File: config.mk
export PLATFORM = ihp-sg13g2
export DESIGN_NAME = btn_conditioner
export DESIGN_NICKNAME = d
export VERILOG_FILES = /design/src/rtl/btn_conditioner.sv
export SDC_FILE = /design/constraint.sdc
export NUM_CORES = 1
export LEC_CHECK = 0
export BUFFER_PORTS_ARGS = -buffer_cell sg13g2_buf_2
export CAP_MARGIN = 15
export CORE_UTILIZATION = 60
export CTS_CLUSTER_DIAMETER = 150
export DETAILED_ROUTE_END_ITERATION = 10
export GPL_ROUTABILITY_DRIVEN = 0
export PLACE_DENSITY = 0.8
export SLEW_MARGIN = 20
export SYNTH_ARGS = -nofsm -noshare
export SYNTH_HDL_FRONTEND = slang
export SYNTH_SLANG_ARGS = --single-unit
File: constraint.sdc
create_clock -name clk -period 2.9 [get_ports clk]
set_input_delay 0.58 -clock clk [delete_from_list [all_inputs] [get_ports clk]]
set_output_delay 0.58 -clock clk [all_outputs]
set_load 0.02 [all_outputs]
File: src/rtl/btn_conditioner.sv
// Servo push-button conditioner: 2-FF sync, debounce and one-cycle step
// pulses with optional auto-repeat for the left/right buttons.
module btn_conditioner #(
    parameter int unsigned DEBOUNCE_CYCLES = 1_000_000,
    parameter int unsigned REPEAT_DELAY    = 25_000_000,
    parameter int unsigned REPEAT_PERIOD   = 5_000_000,
    parameter int unsigned REPEAT_EN       = 1
) (
    input  logic clk,
    input  logic rst,
    input  logic btn_left_raw,
    input  logic btn_right_raw,
    output logic btn_left,
    output logic btn_right,
    output logic left_level,
    output logic right_level
);

    localparam int unsigned TMAX =
        (REPEAT_DELAY > REPEAT_PERIOD) ? REPEAT_DELAY : REPEAT_PERIOD;
    localparam int CW = $clog2(DEBOUNCE_CYCLES);
    localparam int TW = $clog2(TMAX);

    localparam logic [CW-1:0] CNT_LAST = CW'(DEBOUNCE_CYCLES - 1);
    localparam logic [TW-1:0] DLY_LAST = TW'(REPEAT_DELAY - 1);
    localparam logic [TW-1:0] PER_LAST = TW'(REPEAT_PERIOD - 1);

    typedef enum logic [1:0] {
        IDLE,
        PRESSED,
        REPEAT
    } state_e;

    // Index 0 is the left button, index 1 the right button.
    logic [1:0]    raw;
    logic [1:0]    s1_q;
    logic [1:0]    s2_q;
    logic [1:0]    level_q;
    logic [1:0]    level_d;
    logic [1:0]    cand;
    logic [1:0]    pulse_d;
    logic [1:0]    btn_q;
    logic [CW-1:0] cnt_q [2];
    logic [CW-1:0] cnt_d [2];
    logic [TW-1:0] timer_q [2];
    state_e        state_q [2];

    assign raw = {btn_right_raw, btn_left_raw};

    always_comb begin
        for (int i = 0; i < 2; i++) begin
            level_d[i] = level_q[i];
            cnt_d[i]   = cnt_q[i];
            if (s2_q[i] == level_q[i]) begin
                cnt_d[i] = '0;
            end else if (cnt_q[i] == CNT_LAST) begin
                level_d[i] = s2_q[i];
                cnt_d[i]   = '0;
            end else begin
                cnt_d[i] = cnt_q[i] + 1'b1;
            end
        end
    end

    // Candidates look at the level being committed on this edge so the
    // press pulse lines up with the level rising.
    always_comb begin
        for (int i = 0; i < 2; i++) begin
            cand[i] = 1'b0;
            if (level_d[i]) begin
                case (state_q[i])
                    IDLE:    cand[i] = 1'b1;
                    PRESSED: cand[i] = (REPEAT_EN != 0) &&
                                       (timer_q[i] == DLY_LAST);
                    REPEAT:  cand[i] = (timer_q[i] == PER_LAST);
                    default: cand[i] = 1'b0;
                endcase
            end
        end
        pulse_d = (&cand || &level_d) ? 2'b00 : cand;
    end

    always_ff @(posedge clk) begin
        if (rst) begin
            s1_q    <= '0;
            s2_q    <= '0;
            level_q <= '0;
            btn_q   <= '0;
            for (int i = 0; i < 2; i++) begin
                cnt_q[i]   <= '0;
                timer_q[i] <= '0;
                state_q[i] <= IDLE;
            end
        end else begin
            s1_q    <= raw;
            s2_q    <= s1_q;
            level_q <= level_d;
            btn_q   <= pulse_d;
            for (int i = 0; i < 2; i++) begin
                cnt_q[i] <= cnt_d[i];
                if (!level_d[i]) begin
                    state_q[i] <= IDLE;
                    timer_q[i] <= '0;
                end else begin
                    case (state_q[i])
                        IDLE: begin
                            state_q[i] <= PRESSED;
                            timer_q[i] <= '0;
                        end
                        PRESSED: begin
                            if (timer_q[i] != DLY_LAST) begin
                                timer_q[i] <= timer_q[i] + 1'b1;
                            end else if (REPEAT_EN != 0) begin
                                state_q[i] <= REPEAT;
                                timer_q[i] <= '0;
                            end
                        end
                        REPEAT: begin
                            if (timer_q[i] == PER_LAST) begin
                                timer_q[i] <= '0;
                            end else begin
                                timer_q[i] <= timer_q[i] + 1'b1;
                            end
                        end
                        default: begin
                            state_q[i] <= IDLE;
                            timer_q[i] <= '0;
                        end
                    endcase
                end
            end
        end
    end

    assign btn_left    = btn_q[0];
    assign btn_right   = btn_q[1];
    assign left_level  = level_q[0];
    assign right_level = level_q[1];

endmodule

File: ihp-sg13g2_excerpts/config.mk
# Excerpt of ihp-sg13g2/config.mk
# The design's config.mk overrides what is set with ?=.
export DONT_USE_CELLS += \
sg13g2_lgcp_1 \
sg13g2_sighold \
sg13g2_slgcp_1 \
sg13g2_dfrbp_2
export CORE_MARGIN ?= 17.5
export PLACE_DENSITY ?= 0.65
export MIN_ROUTING_LAYER    ?= Metal2
export MAX_ROUTING_LAYER    ?= Metal5
File: ihp-sg13g2_excerpts/tech.lef
# Excerpt of ihp-sg13g2/lef/sg13g2_tech.lef
LAYER Metal2
  TYPE ROUTING ;
  DIRECTION VERTICAL ;
  PITCH 0.48 ;
  WIDTH 0.20 ;
END Metal2
LAYER Metal3
  TYPE ROUTING ;
  DIRECTION HORIZONTAL ;
  PITCH 0.42 ;
  WIDTH 0.20 ;
END Metal3
LAYER Metal4
  TYPE ROUTING ;
  DIRECTION VERTICAL ;
  PITCH 0.48 ;
  WIDTH 0.20 ;
END Metal4
LAYER Metal5
  TYPE ROUTING ;
  DIRECTION HORIZONTAL ;
  PITCH 0.42 ;
  WIDTH 0.20 ;
END Metal5
# Excerpt of ihp-sg13g2/lef/sg13g2_stdcell.lef
SITE CoreSite
  CLASS CORE ;
  SIZE 0.48 BY 3.78 ;
END CoreSite
File: ihp-sg13g2_excerpts/setRC.tcl
# Excerpt of ihp-sg13g2/setRC.tcl
# Resistance in kohm and capacitance in pF, per um of wire. Final timing uses extracted values instead.
set_layer_rc -layer Metal2 -resistance 2.53519E-03 -capacitance 1.69121E-04
set_layer_rc -layer Metal3 -resistance 1.54329E-03 -capacitance 1.82832E-04
set_layer_rc -layer Metal4 -resistance 6.31424E-04 -capacitance 1.66454E-04
set_layer_rc -layer Metal5 -resistance 6.84051E-04 -capacitance 8.57431E-05
set_wire_rc -signal -resistance 2.07259E-03 -capacitance 1.73072E-04
set_wire_rc -clock -resistance 2.48603E-03 -capacitance 1.44812E-04
File: ihp-sg13g2_excerpts/cells.lib
/* Parts of the Liberty data used for synthesis and timing (excerpt, values as in the source).
   Cells: for some kinds of gate, the type with the most instances after synthesis of run 1. It also
   covers part of the worst setup path after synthesis of run 1. Some of that path's arcs have their
   delay table, with only the index points near the path's slews and loads. Where several tables fit
   an arc's edges, the slowest sets its delay; tables that set no delay on this path are left out.
   Everything else is left out. */
/* ihp-sg13g2/lib/sg13g2_stdcell_typ_1p20V_25C.lib */
library (sg13g2_stdcell_typ_1p20V_25C) {
  delay_model : table_lookup;
  capacitive_load_unit (1,pf);
  leakage_power_unit : "1pW";
  time_unit : "1ns";
  voltage_unit : "1V";
  input_threshold_pct_fall : 50;
  input_threshold_pct_rise : 50;
  nom_temperature : 25;
  nom_voltage : 1.2;
  output_threshold_pct_fall : 50;
  output_threshold_pct_rise : 50;
  slew_lower_threshold_pct_fall : 20;
  slew_lower_threshold_pct_rise : 20;
  slew_upper_threshold_pct_fall : 80;
  slew_upper_threshold_pct_rise : 80;
  operating_conditions (sg13g2_stdcell_typ_1p20V_25C) {
    process : 1;
    temperature : 25;
    voltage : 1.2;
  }
  lu_table_template (TIMING_DELAY_7x7ds1) {
    variable_1 : input_net_transition;
    variable_2 : total_output_net_capacitance;
  }
  cell (sg13g2_a221oi_1) {
    area : 14.5152;
    pin (Y) {
      direction : "output";
      function : "!((A1*A2)+(B1*B2)+C1)";
      timing () {
        related_pin : "C1";
        timing_sense : negative_unate;
        timing_type : combinational;
        when : "(!A1 * !A2 * B1 * !B2)";
        cell_rise (TIMING_DELAY_7x7ds1) {
          index_1 ("0.0186, 0.0966");
          index_2 ("0.001, 0.0234, 0.039");
          values ( \
            "0.0608354, 0.227885, 0.341697", \
            "0.0892334, 0.26018, 0.37449" \
          );
        }
      }
    }
    pin (A1) {
      direction : "input";
      capacitance : 0.00296655;
    }
    pin (A2) {
      direction : "input";
      capacitance : 0.00300247;
    }
    pin (B1) {
      direction : "input";
      capacitance : 0.00292453;
    }
    pin (B2) {
      direction : "input";
      capacitance : 0.00302059;
    }
    pin (C1) {
      direction : "input";
      capacitance : 0.0028559;
    }
  }
  cell (sg13g2_buf_1) {
    area : 7.2576;
    pin (X) {
      direction : "output";
      function : "A";
      timing () {
        related_pin : "A";
        timing_sense : positive_unate;
        timing_type : combinational;
        cell_fall (TIMING_DELAY_7x7ds1) {
          index_1 ("0.0186, 0.0966");
          index_2 ("0.001, 0.0234, 0.039");
          values ( \
            "0.0526983, 0.107891, 0.142774", \
            "0.0854813, 0.142136, 0.177085" \
          );
        }
      }
    }
    pin (A) {
      direction : "input";
      capacitance : 0.00226339;
    }
  }
  cell (sg13g2_buf_8) {
    area : 23.5872;
    pin (X) {
      direction : "output";
      function : "A";
      timing () {
        related_pin : "A";
        timing_sense : positive_unate;
        timing_type : combinational;
        cell_fall (TIMING_DELAY_7x7ds1) {
          index_1 ("0.0186, 0.0966");
          index_2 ("0.001, 0.1872");
          values ( \
            "0.0630408, 0.128584", \
            "0.100198, 0.166951" \
          );
        }
      }
    }
    pin (A) {
      direction : "input";
      capacitance : 0.00856578;
    }
  }
  cell (sg13g2_dfrbpq_1) {
    area : 48.9888;
    cell_leakage_power : 510.516;
    pin (Q) {
      direction : "output";
      function : "IQ";
    }
    pin (CLK) {
      direction : "input";
      capacitance : 0.00276968;
    }
    pin (D) {
      direction : "input";
      capacitance : 0.00141962;
    }
    pin (RESET_B) {
      direction : "input";
      capacitance : 0.00508666;
    }
    ff (IQ,IQN) {
      clear : "RESET_B'";
      clocked_on : "CLK";
      next_state : "D";
    }
  }
  cell (sg13g2_mux2_1) {
    area : 18.144;
    pin (X) {
      direction : "output";
      function : "(!S*A0)+(S*A1)";
      timing () {
        related_pin : "A1";
        timing_sense : positive_unate;
        timing_type : combinational;
        cell_fall (TIMING_DELAY_7x7ds1) {
          index_1 ("0.0186, 0.0966");
          index_2 ("0.001, 0.0234");
          values ( \
            "0.0969935, 0.171768", \
            "0.128675, 0.204437" \
          );
        }
      }
    }
    pin (A0) {
      direction : "input";
      capacitance : 0.00278055;
    }
    pin (A1) {
      direction : "input";
      capacitance : 0.00288461;
    }
    pin (S) {
      direction : "input";
      capacitance : 0.00505031;
    }
  }
  cell (sg13g2_nand2b_1) {
    area : 9.072;
    pin (Y) {
      direction : "output";
      function : "!(!A_N*B)";
      timing () {
        related_pin : "A_N";
        timing_sense : positive_unate;
        timing_type : combinational;
        cell_fall (TIMING_DELAY_7x7ds1) {
          index_1 ("0.0186, 0.0966, 0.174");
          index_2 ("0.001, 0.0234");
          values ( \
            "0.0626503, 0.158686", \
            "0.0948581, 0.191487", \
            "0.11484, 0.211766" \
          );
        }
      }
    }
    pin (A_N) {
      direction : "input";
      capacitance : 0.00224218;
    }
    pin (B) {
      direction : "input";
      capacitance : 0.00302537;
    }
  }
  cell (sg13g2_nor2_1) {
    area : 7.2576;
    cell_leakage_power : 82.9235;
    pin (Y) {
      direction : "output";
      function : "!(A+B)";
    }
    pin (A) {
      direction : "input";
      capacitance : 0.00304068;
    }
    pin (B) {
      direction : "input";
      capacitance : 0.00291906;
    }
  }
  cell (sg13g2_xor2_1) {
    area : 14.5152;
    cell_leakage_power : 184.817;
    pin (X) {
      direction : "output";
      function : "(A^B)";
    }
    pin (A) {
      direction : "input";
      capacitance : 0.00574527;
    }
    pin (B) {
      direction : "input";
      capacitance : 0.00513561;
    }
  }
}
### The excerpt's cells in the synthesized netlist of run 1

Instances and area
* dfrbpq_1: number 102, total area 4996.9 sq um
* xor2_1: number 61, total area 885.4 sq um
* nor2_1: number 60, total area 435.5 sq um
* buf_8: number 8, total area 188.7 sq um
* nand2b_1: number 7, total area 63.5 sq um
* buf_1: number 5, total area 36.3 sq um
* mux2_1: number 3, total area 54.4 sq um
* a221oi_1: number 1, total area 14.5 sq um
* other types (24): number 283, total area 2990.1 sq um
* total: number 530, total area 9665.2 sq um

### Cell delays on the worst setup path before layout of run 1

No wires, ideal clock.

* kind: in2reg
* input arrival: 0.5800 ns

Arcs
* buf_1: pins A->X, edges fall->fall, input slew 0.0000 ns, fanout 10, output load 0.0255 pF, cell delay 0.1045 ns
* nand2b_1: pins A_N->Y, edges fall->fall, input slew 0.0860 ns, fanout 1, output load 0.0028 pF, cell delay 0.0984 ns
* mux2_1: pins A1->X, edges fall->fall, input slew 0.0441 ns, fanout 2, output load 0.0120 pF, cell delay 0.1441 ns
* buf_8: pins A->X, edges fall->fall, input slew 0.0608 ns, fanout 10, output load 0.0359 pF, cell delay 0.0955 ns
* buf_8: pins A->X, edges fall->fall, input slew 0.0302 ns, fanout 10, output load 0.0464 pF, cell delay 0.0846 ns
* a221oi_1: pins C1->Y, edges fall->rise, input slew 0.0331 ns, fanout 1, output load 0.0014 pF, cell delay 0.0692 ns

* arrival time: 1.1764 ns
* required time: 2.7621 ns
* path slack: 1.5857 ns

==> results of run 1 <==
area by class of cell:
type	count	area, um^2
clock inverters	10	54.4
clock buffers	17	392
inverters	16	87.1
fillers	758	5120
tie cells	102	740
flip-flops and latches	102	5000
multi-input cells	376	4110
repair buffers	32	245
Yosys cell counts, drive strengths merged, types with 6 or more instances:
cell type    n
and2        13
nand2b       7
xnor2       27
buf         35
inv         16
dfrbpq     102
and4        11
nor3        55
xor2        61
nand2       30
nand4       34
nor2b        9
nor4        13
nor2        61
nand3       31
and3         6
critical path: stages, from the launching register on:
cell and delay, ns:
dfrbpq_1 0.23, nand4_1 0.28, nor2_2 0.15, nand4_1 0.24
mux2_1 0.27, buf_1 0.22, buf_1 0.23, nor3_1 0.09
worst max-delay path by stage:
stage	startpoint	endpoint	slack [ns]	depth (start not counted)
global placement	cnt_q[0][20]	timer_q[1][16]	1.16	7
global route	cnt_q[0][20]	timer_q[1][11]	0.84	7
CTS	cnt_q[0][20]	timer_q[1][11]	1.03	7
finish	cnt_q[0][20]	timer_q[1][11]	1.05	7
floorplan	rst	btn_q[1]	1.59	6
detailed placement	cnt_q[0][20]	timer_q[1][11]	1.06	7
routing by layer:
metal	track usage, %	up-vias	wire length [um]
Metal5	0	-	0
Metal4	0.0692	0	377
Metal3	9.93	88	5100
Metal2	19.5	1656	7570
Metal1	-	2025	-
where the power goes:
part | total [mW] | switching (mW) | internal [mW]
sequential | 1.90 | 0.00137 | 1.90
combinational | 0.0256 | 0.0204 | 0.00512
clock | 0.771 | 0.345 | 0.426
state kept, by name (all words and copies together) (netlist names):
register and flops:
level_q 2, s1_q 2, timer_q 50, cnt_q 40, btn_q 2, state_q 4, s2_q 2
layout by cell type, fill, tap and decap left out, types with 11 or more instances in the layout:
master / n
buf_1: 25
nor3_1: 41
dfrbpq_1: 102
tiehi: 102
xor2_1: 61
buf_8: 16
nand2_1: 30
xnor2_1: 27
nor2_1: 60
inv_1: 26
and2_1: 13
nor3_2: 14
and4_1: 11
nand3_1: 31
nand4_1: 34
through the flow:
stage / area (um^2) / hold slack [ns] / util [%] / instances
final: 10600 / 0.259 / 67.5 / 655
after floorplan: 10400 / 0.246 / - / 631
after global placement: 10200 / 0.249 / 64.7 / 628
after CTS: 10600 / 0.259 / 67.5 / 655
after global routing: 10600 / 0.268 / 67.5 / 655
after detailed placement: 10200 / 0.249 / 64.7 / 628
kinds of logic (layout without fill, tap and decap cells):
logic type,count (synthesis),count (layout),synth area share (%)
buf+inv,51,75,5.69
xor+xnor,88,88,13.2
compound gates,7,7,0.750
flops,102,102,51.7
other cells,1,102,0.0751
mux,3,3,0.563
simple gates,278,278,28.0
==> out/metrics.csv, run 1 <==
metric,value,unit
status,"complete, but fails checks",
violated checks,max-fanout violations,
internal reg-to-reg setup slack,1.05,ns
share of cells above drive strength 1,6.87,%
Worst Reg-to-Reg Cells,7,
Area growth syn-to-layout,9.95,%
top_reg_cell synth,dfrbpq_1,
CP Data Required Time,3.11,ns
Setup Buffers After CTS,0,
Clock Pin Slew Worst Setup and Hold Paths,0.04,ns
hold path cells,1,
Pre-Repair DR Iteration Count,4,
pre-CTS setup slack,1.06,ns
Hold WC Path Type,register to register,
Setup crit end kind,register,
vias post-DR,3769,
Setup TNS Final,0,ns
DRT antenna net count,0,
worst setup margin,1.05,ns
Ant. Diodes,0,
final wirelength,13000,um
number of global-route vias before repair,3880,
yosys warns,1,
hold buffers post-CTS,0,
Yosys reg bits,102,
Starting Density,61.4,%
Yosys cell types,32,
largest net degree at the start of global routing,17,
worst path arrival time,2.06,ns
post-synthesis sequential area ratio,51.7,%
WHS Endpoint,s2_q[0],
maximum vdd drop,3.51,mV
RR Startpoint,cnt_q[0][20],
worst setup path category,register to register,
# Taps,0,
CTS root buf,buf_4,
post-DP HPWL,9780,um
crit path time final,1.85,ns
Post-Syn Area,9670,um^2
skew final,0.00425,ns
Clock Latency Late Sink,0.33,ns
total die area,26200,um^2
crit-path max FO,8,
RSZ-0062 raised after global routing,false,
max-slew violations,0,
Layout Nets,651,
GR Overflow Total,0,
H-tree depth,4,
Leak,361,nW
maxcap violations,0,
top cell type's share of synthesized area,51.7,%
Num CTS Buffers,17,
max-fanout violation count,1,
clock sinks,102,
DR iter-0 viols,249,
CTS tree,done,
Worst-Margin Slew,0.448,ns
first-pass GRT wire length,22400,um
FF-to-FF End,timer_q[1][11],
"Setup violations, final",0,
Tot GR Track Use,7.09,%
Startpoint Class,register,
Mapped Cells,530,
CTS Buffer Depth,2,
row count,33,
port bufs,7,
Power Density,254,nW/um^2
core region area,15700,um^2
Die Ht,162,um
Routed WL per cell,19.9,um
Die Wd,162,um
vias per cell,5.75,
Post-CTS Resized,0,
"area leader, netlist",dfrbpq_1,
Overall Power,2.70,mW
ranking of synthesized cells by area,"dfrbpq_1 (52%), xor2_1 (9.2%), nor2_1 (4.5%)",
final hold violation count,0,
Avg Inst Size Synth,18.2,um^2
initial antenna violation count,0,
I/O pin count,8,
period utilization,63.8,%
FMAX,541,MHz
max_slew headroom,82.1,%
hold path start,s1_q[0],
residual DRC count,0,
Power figures use the tool's default switching activity.
==> run 2: changes to the inputs <==
- clock period: 2.9 -> 1.75 ns (I/O delays scaled with it)
==> run 2 against run 1 <==
Against the previous run: the run still ends with max-fanout violations unresolved; clock power up 63%; non-clock buffer count is 8 higher; worst setup slack got worse by 0.89 ns.
==> out/metrics.csv, run 2 (synthesized netlist as in run 1, its figures left out) <==
metric,value,unit,change
DRT antenna net count,0,,unchanged
residual DRC count,0,,unchanged
max reg flops,50,,unchanged
max-slew violations,0,,unchanged
DR iter-0 viols,162,,was 249
vias post-DR,3688,,was 3769
hold path cells,2,,was 1
Leak,353,nW,was 361 nW
Setup TNS Final,0,ns,unchanged
Setup crit end kind,register,,unchanged
combinational share of power,0.9,%,about the same
Top Registers,"timer_q (50), cnt_q (40), state_q (4)",,unchanged
Top delay family on crit path,simple AND/OR/NAND/NOR gates,,unchanged
Starting Density,61.4,%,unchanged
Pre-Repair DR Iteration Count,4,,unchanged
worst path arrival time,1.79,ns,was 2.06 ns
Num CTS Buffers,17,,unchanged
total die area,26200,um^2,unchanged
Layout fillers,764,,was 758
top sig layer,Metal4,,unchanged
first-pass GRT wire length,21800,um,was 22400 um
share of cells above drive strength 1,7.24,%,was 6.87%
Power Density,417,nW/um^2,was 254 nW/um^2
vias per cell,5.56,,was 5.75
P_int,3.87,mW,was 2.33 mW
CTS tree,done,,unchanged
post-DP HPWL,9590,um,was 9780 um
"commonest cells after routing, fill and taps aside","dfrbpq_1 (102), tiehi (102), xor2_1 (61)",,unchanged
dpl cell area,10300,um^2,was 10200 um^2
CP Data Required Time,1.94,ns,was 3.11 ns
final wirelength,12700,um,was 13000 um
I/O pin count,8,,unchanged
worst setup path category,register to register,,unchanged
Clock Pin Slew Worst Setup and Hold Paths,0.04,ns,about the same
maxcap violations,0,,unchanged
core region area,15700,um^2,unchanged
Hold WC Path Type,input pin to register,,was register to register
max_slew headroom,86.9,%,was 82.1%
CP max stage cell,mux2_1,,was nand4_1
Worst-Margin Slew,0.328,ns,was 0.448 ns
CTS Buffer Depth,2,,unchanged
Sequential Power Share,70.7,%,was 70.5%
status,"complete, but fails checks",,unchanged
Die Ht,162,um,unchanged
Switch Pwr,594,uW,was 366 uW
hold buffers post-CTS,0,,unchanged
Worst Reg-to-Reg Cells,6,,was 7
Ant. Diodes,0,,unchanged
Die Wd,162,um,unchanged
row count,33,,unchanged
initial antenna violation count,0,,unchanged
violated checks,max-fanout violations,,unchanged
GR Overflow Total,0,,unchanged
FMAX,628,MHz,was 541 MHz
Metal2 wire length,7310,um,was 7570 um
CP Depth,6,,was 7
Tot GR Track Use,6.94,%,was 7.09%
WL Metal4,178,um,was 377 um
final hold violation count,0,,unchanged
Layout Nets,659,,was 651
RSZ-0062 raised after global routing,false,,unchanged
H-tree depth,4,,unchanged
number of global-route vias before repair,3807,,was 3880
post-route cell area,10700,um^2,was 10600 um^2
period utilization,91.1,%,was 63.8%
Routed WL per cell,19.2,um,was 19.9 um
crit-path max FO,8,,unchanged
switching share of power,13.3,%,was 13.6%
Clock Latency Late Sink,0.33,ns,about the same
CTS root buf,buf_4,,unchanged
CP peak stage delay,0.29,ns,was 0.28 ns
crit path time final,1.59,ns,was 1.85 ns
Top reg by flops,timer_q,,unchanged
maximum vdd drop,4.98,mV,was 3.51 mV
# Taps,0,,unchanged
WL Metal3,5210,um,was 5100 um
Post-CTS Resized,0,,unchanged
Buffers & Inverters on Critical Path,1,,was 2
"Cell Chain, Critical Path","and4_1, nand2_1, nor4_2, mux2_1, buf_1, nor3_1",,"was nand4_1, nor2_2, nand4_1, mux2_1, buf_1, buf_1, nor3_1"
Setup Buffers After CTS,0,,unchanged
skew final,0.00366,ns,was 0.00425 ns
clock sinks,102,,unchanged
Area growth syn-to-layout,10.8,%,was 9.95%
clock group share of total power,28.3,%,was 28.6%
max-fanout violation count,1,,unchanged
"Setup violations, final",0,,unchanged
Startpoint Class,register,,unchanged
largest net degree at the start of global routing,17,,unchanged
port bufs,7,,unchanged
[run 2: cell count changes in the layout (fill, tap and decap cells not counted)]
cell	before	now
buf_8	16	17
buf_2	7	9
buf_1	25	30
[run 2: metrics by stage]
stage	utilization, %	setup WS (ns)	std cells	power, mW	hold WS, ns
6_report	68.0	0.157	663	4.46	0.169
3_3_place_gp	65.1	0.259	636	3.23	0.247
4_1_cts	68.0	0.164	663	4.50	0.150
3_5_place_dp	65.1	0.192	636	3.23	0.248
2_1_floorplan	-	0.438	631	3.23	0.246
5_1_grt	68.0	0.0239	663	4.59	0.138
[run 2: final cells by class]
cell class                      instances  area (um^2)  share of cell area (%)
Sequential cell                       102         5000                    46.7
Clock buffer                           17          392                    3.66
Multi-Input combinational cell        376         4110                    38.4
Timing Repair Buffer                   40          323                    3.02
Clock inverter                         10         54.4                   0.508
Inverter                               16         87.1                   0.814
Tie cell                              102          740                    6.92
[run 2: final timing paths]
path,from,end,slack (ns)
max,cnt_q[0][2],timer_q[0][17],0.16
min,btn_left_raw,s1_q[0],0.17
max reg2reg,cnt_q[0][2],timer_q[0][17],0.16
min reg2reg,s1_q[0],s2_q[0],0.26
[run 2: power groups by stage]
| stage | sequential [mW] | combinational (mW) | clock (mW) |
|---|---|---|---|
| final | 3.16 | 0.0419 | 1.26 |
| after global routing | 3.15 | 0.0492 | 1.39 |
| after CTS | 3.16 | 0.0378 | 1.30 |
| after detailed placement | 3.19 | 0.0377 | 0 |
| after global placement | 3.19 | 0.0371 | 0 |
| after floorplan | 3.19 | 0.0336 | 0 |
[run 2: worst reg2reg max path, delay by kind of cell (launching register included)]
kind | cells | stage delay [ns]
flip-flops | 1 | 0.22
buffers and inverters | 1 | 0.19
AND/OR/NAND/NOR | 4 | 0.76
multiplexers | 1 | 0.29
[run 2: metal layers]
layer | vias up | GRT usage (%)
Metal1 | 2037 | -
Metal2 | 1611 | 18.3
Metal4 | 0 | 0
Metal3 | 40 | 10.4
Metal5 | - | 0
==> run 3: changes to the inputs <==
- REMOVE_ABC_BUFFERS: unset -> 1
==> run 3 against run 2 <==
Against the previous run: the run still ends with max-fanout violations unresolved; clock power about the same; cell count decreased by 0.15%; critical path depth unchanged; flip-flop and latch count unchanged; wire length increased by 0.14%; largest cell class unchanged.
==> out/metrics.csv, run 3 (synthesized netlist as in run 1, its figures left out) <==
metric,value,unit,change
number of global-route vias before repair,3830,,was 3807
GR Overflow Total,0,,unchanged
Hold WC Path Type,input pin to register,,unchanged
Leak,356,nW,was 353 nW
Setup crit end kind,register,,unchanged
max reg flops,50,,unchanged
Worst-Margin Slew,0.409,ns,was 0.328 ns
Starting Density,61.4,%,unchanged
Top reg by flops,timer_q,,unchanged
share of cells above drive strength 1,7.40,%,was 7.24%
clock sinks,102,,unchanged
Routed WL per cell,19.2,um,about the same
worst path arrival time,1.79,ns,about the same
vias post-DR,3760,,was 3688
Post-CTS Resized,0,,unchanged
DR iter-0 viols,233,,was 162
# Taps,0,,unchanged
Num CTS Buffers,17,,unchanged
worst setup path category,register to register,,unchanged
maxcap violations,0,,unchanged
DRT antenna net count,0,,unchanged
crit path time final,1.59,ns,about the same
residual DRC count,0,,unchanged
Area growth syn-to-layout,11.1,%,was 10.8%
Pre-Repair DR Iteration Count,4,,unchanged
Setup Buffers After CTS,0,,unchanged
Die Ht,162,um,unchanged
CTS Buffer Depth,2,,unchanged
CTS root buf,buf_4,,unchanged
status,"complete, but fails checks",,unchanged
CTS tree,done,,unchanged
Layout fillers,760,,was 764
max-fanout violation count,1,,unchanged
skew final,0.00380,ns,was 0.00366 ns
FMAX,628,MHz,about the same
RSZ-0062 raised after global routing,false,,unchanged
period utilization,91.0,%,was 91.1%
Inst Count DP,635,,was 636
post-DP HPWL,9570,um,was 9590 um
H-tree depth,4,,unchanged
Power Density,416,nW/um^2,was 417 nW/um^2
"commonest cells after routing, fill and taps aside","dfrbpq_1 (102), tiehi (102), xor2_1 (61)",,unchanged
Setup TNS Final,0,ns,unchanged
final std cells w/o fill,662,,was 663
port bufs,7,,unchanged
dpl cell area,10300,um^2,about the same
"Setup violations, final",0,,unchanged
largest net degree at the start of global routing,17,,unchanged
Startpoint Class,register,,unchanged
Die Wd,162,um,unchanged
Tot GR Track Use,6.95,%,was 6.94%
final hold violation count,0,,unchanged
Overall Power,4.47,mW,was 4.46 mW
row count,33,,unchanged
vias per cell,5.68,,was 5.56
pre-CTS setup slack,0.157,ns,was 0.192 ns
Clock Latency Late Sink,0.34,ns,was 0.33 ns
max_slew headroom,83.7,%,was 86.9%
internal reg-to-reg setup slack,0.16,ns,about the same
I/O pin count,8,,unchanged
violated checks,max-fanout violations,,unchanged
Ant. Diodes,0,,unchanged
crit-path max FO,8,,unchanged
Clock Pin Slew Worst Setup and Hold Paths,0.04,ns,about the same
first-pass GRT wire length,22000,um,was 21800 um
max-slew violations,0,,unchanged
final wirelength,12700,um,about the same
Layout Nets,658,,was 659
CP Data Required Time,1.95,ns,was 1.94 ns
core region area,15700,um^2,unchanged
initial antenna violation count,0,,unchanged
worst setup margin,0.158,ns,was 0.157 ns
maximum vdd drop,9.58,mV,was 4.98 mV
post-route cell area,10700,um^2,about the same
total die area,26200,um^2,unchanged
Top Registers,"timer_q (50), cnt_q (40), state_q (4)",,unchanged
hold buffers post-CTS,0,,unchanged
[run 3: changes by cell type in the layout (fill, tap and decap cells not counted), sizes merged]
cell  previous run  this run
buf             57        56
[run 3: cell type report]
cell class                 count  area [um^2]  area share, %
inverter                      16         87.1          0.811
clock buffer                  17          392           3.65
sequential                   102         5000           46.6
clock inverter                10         54.4          0.507
timing repair buffer          39          352           3.28
tie                          102          740           6.90
multi-input combinational    376         4110           38.3
[run 3: power breakdown]
part	switching [mW]	internal (mW)	total [mW]
Sequential	0.00212	3.15	3.16
Combinational	0.0320	0.00850	0.0406
Clock	0.562	0.708	1.27
[run 3: layer usage]
layer	global-route usage, %	wire length (um)	vias to the layer above
Metal2	18.8	7240	1647
Metal1	-	-	2039
Metal3	10.1	5130	74
Metal5	0	0	-
Metal4	0	341	0
[run 3: critical path, stage by stage (launching register included)]
cell      delay (ns)
dfrbpq_1        0.21
and4_1          0.23
nand2_1         0.12
nor4_2          0.24
mux2_1          0.30
buf_1           0.19
nor3_1          0.15
[run 3: final timing paths]
kind / start / endpoint / cells past startpoint
setup / recovery: cnt_q[0][1] / timer_q[0][19] / 6
hold / removal: btn_right_raw / s1_q[1] / 2
setup reg to reg: cnt_q[0][1] / timer_q[0][19] / 6
hold reg to reg: s1_q[1] / s2_q[1] / 1
[run 3: through the flow]
step / hold slack [ns] / util, %
global placement: 0.251 / 65.3
CTS: 0.147 / 68.2
finish: 0.159 / 68.2
global route: 0.131 / 68.2
detailed placement: 0.252 / 65.3
floorplan: 0.243 / -
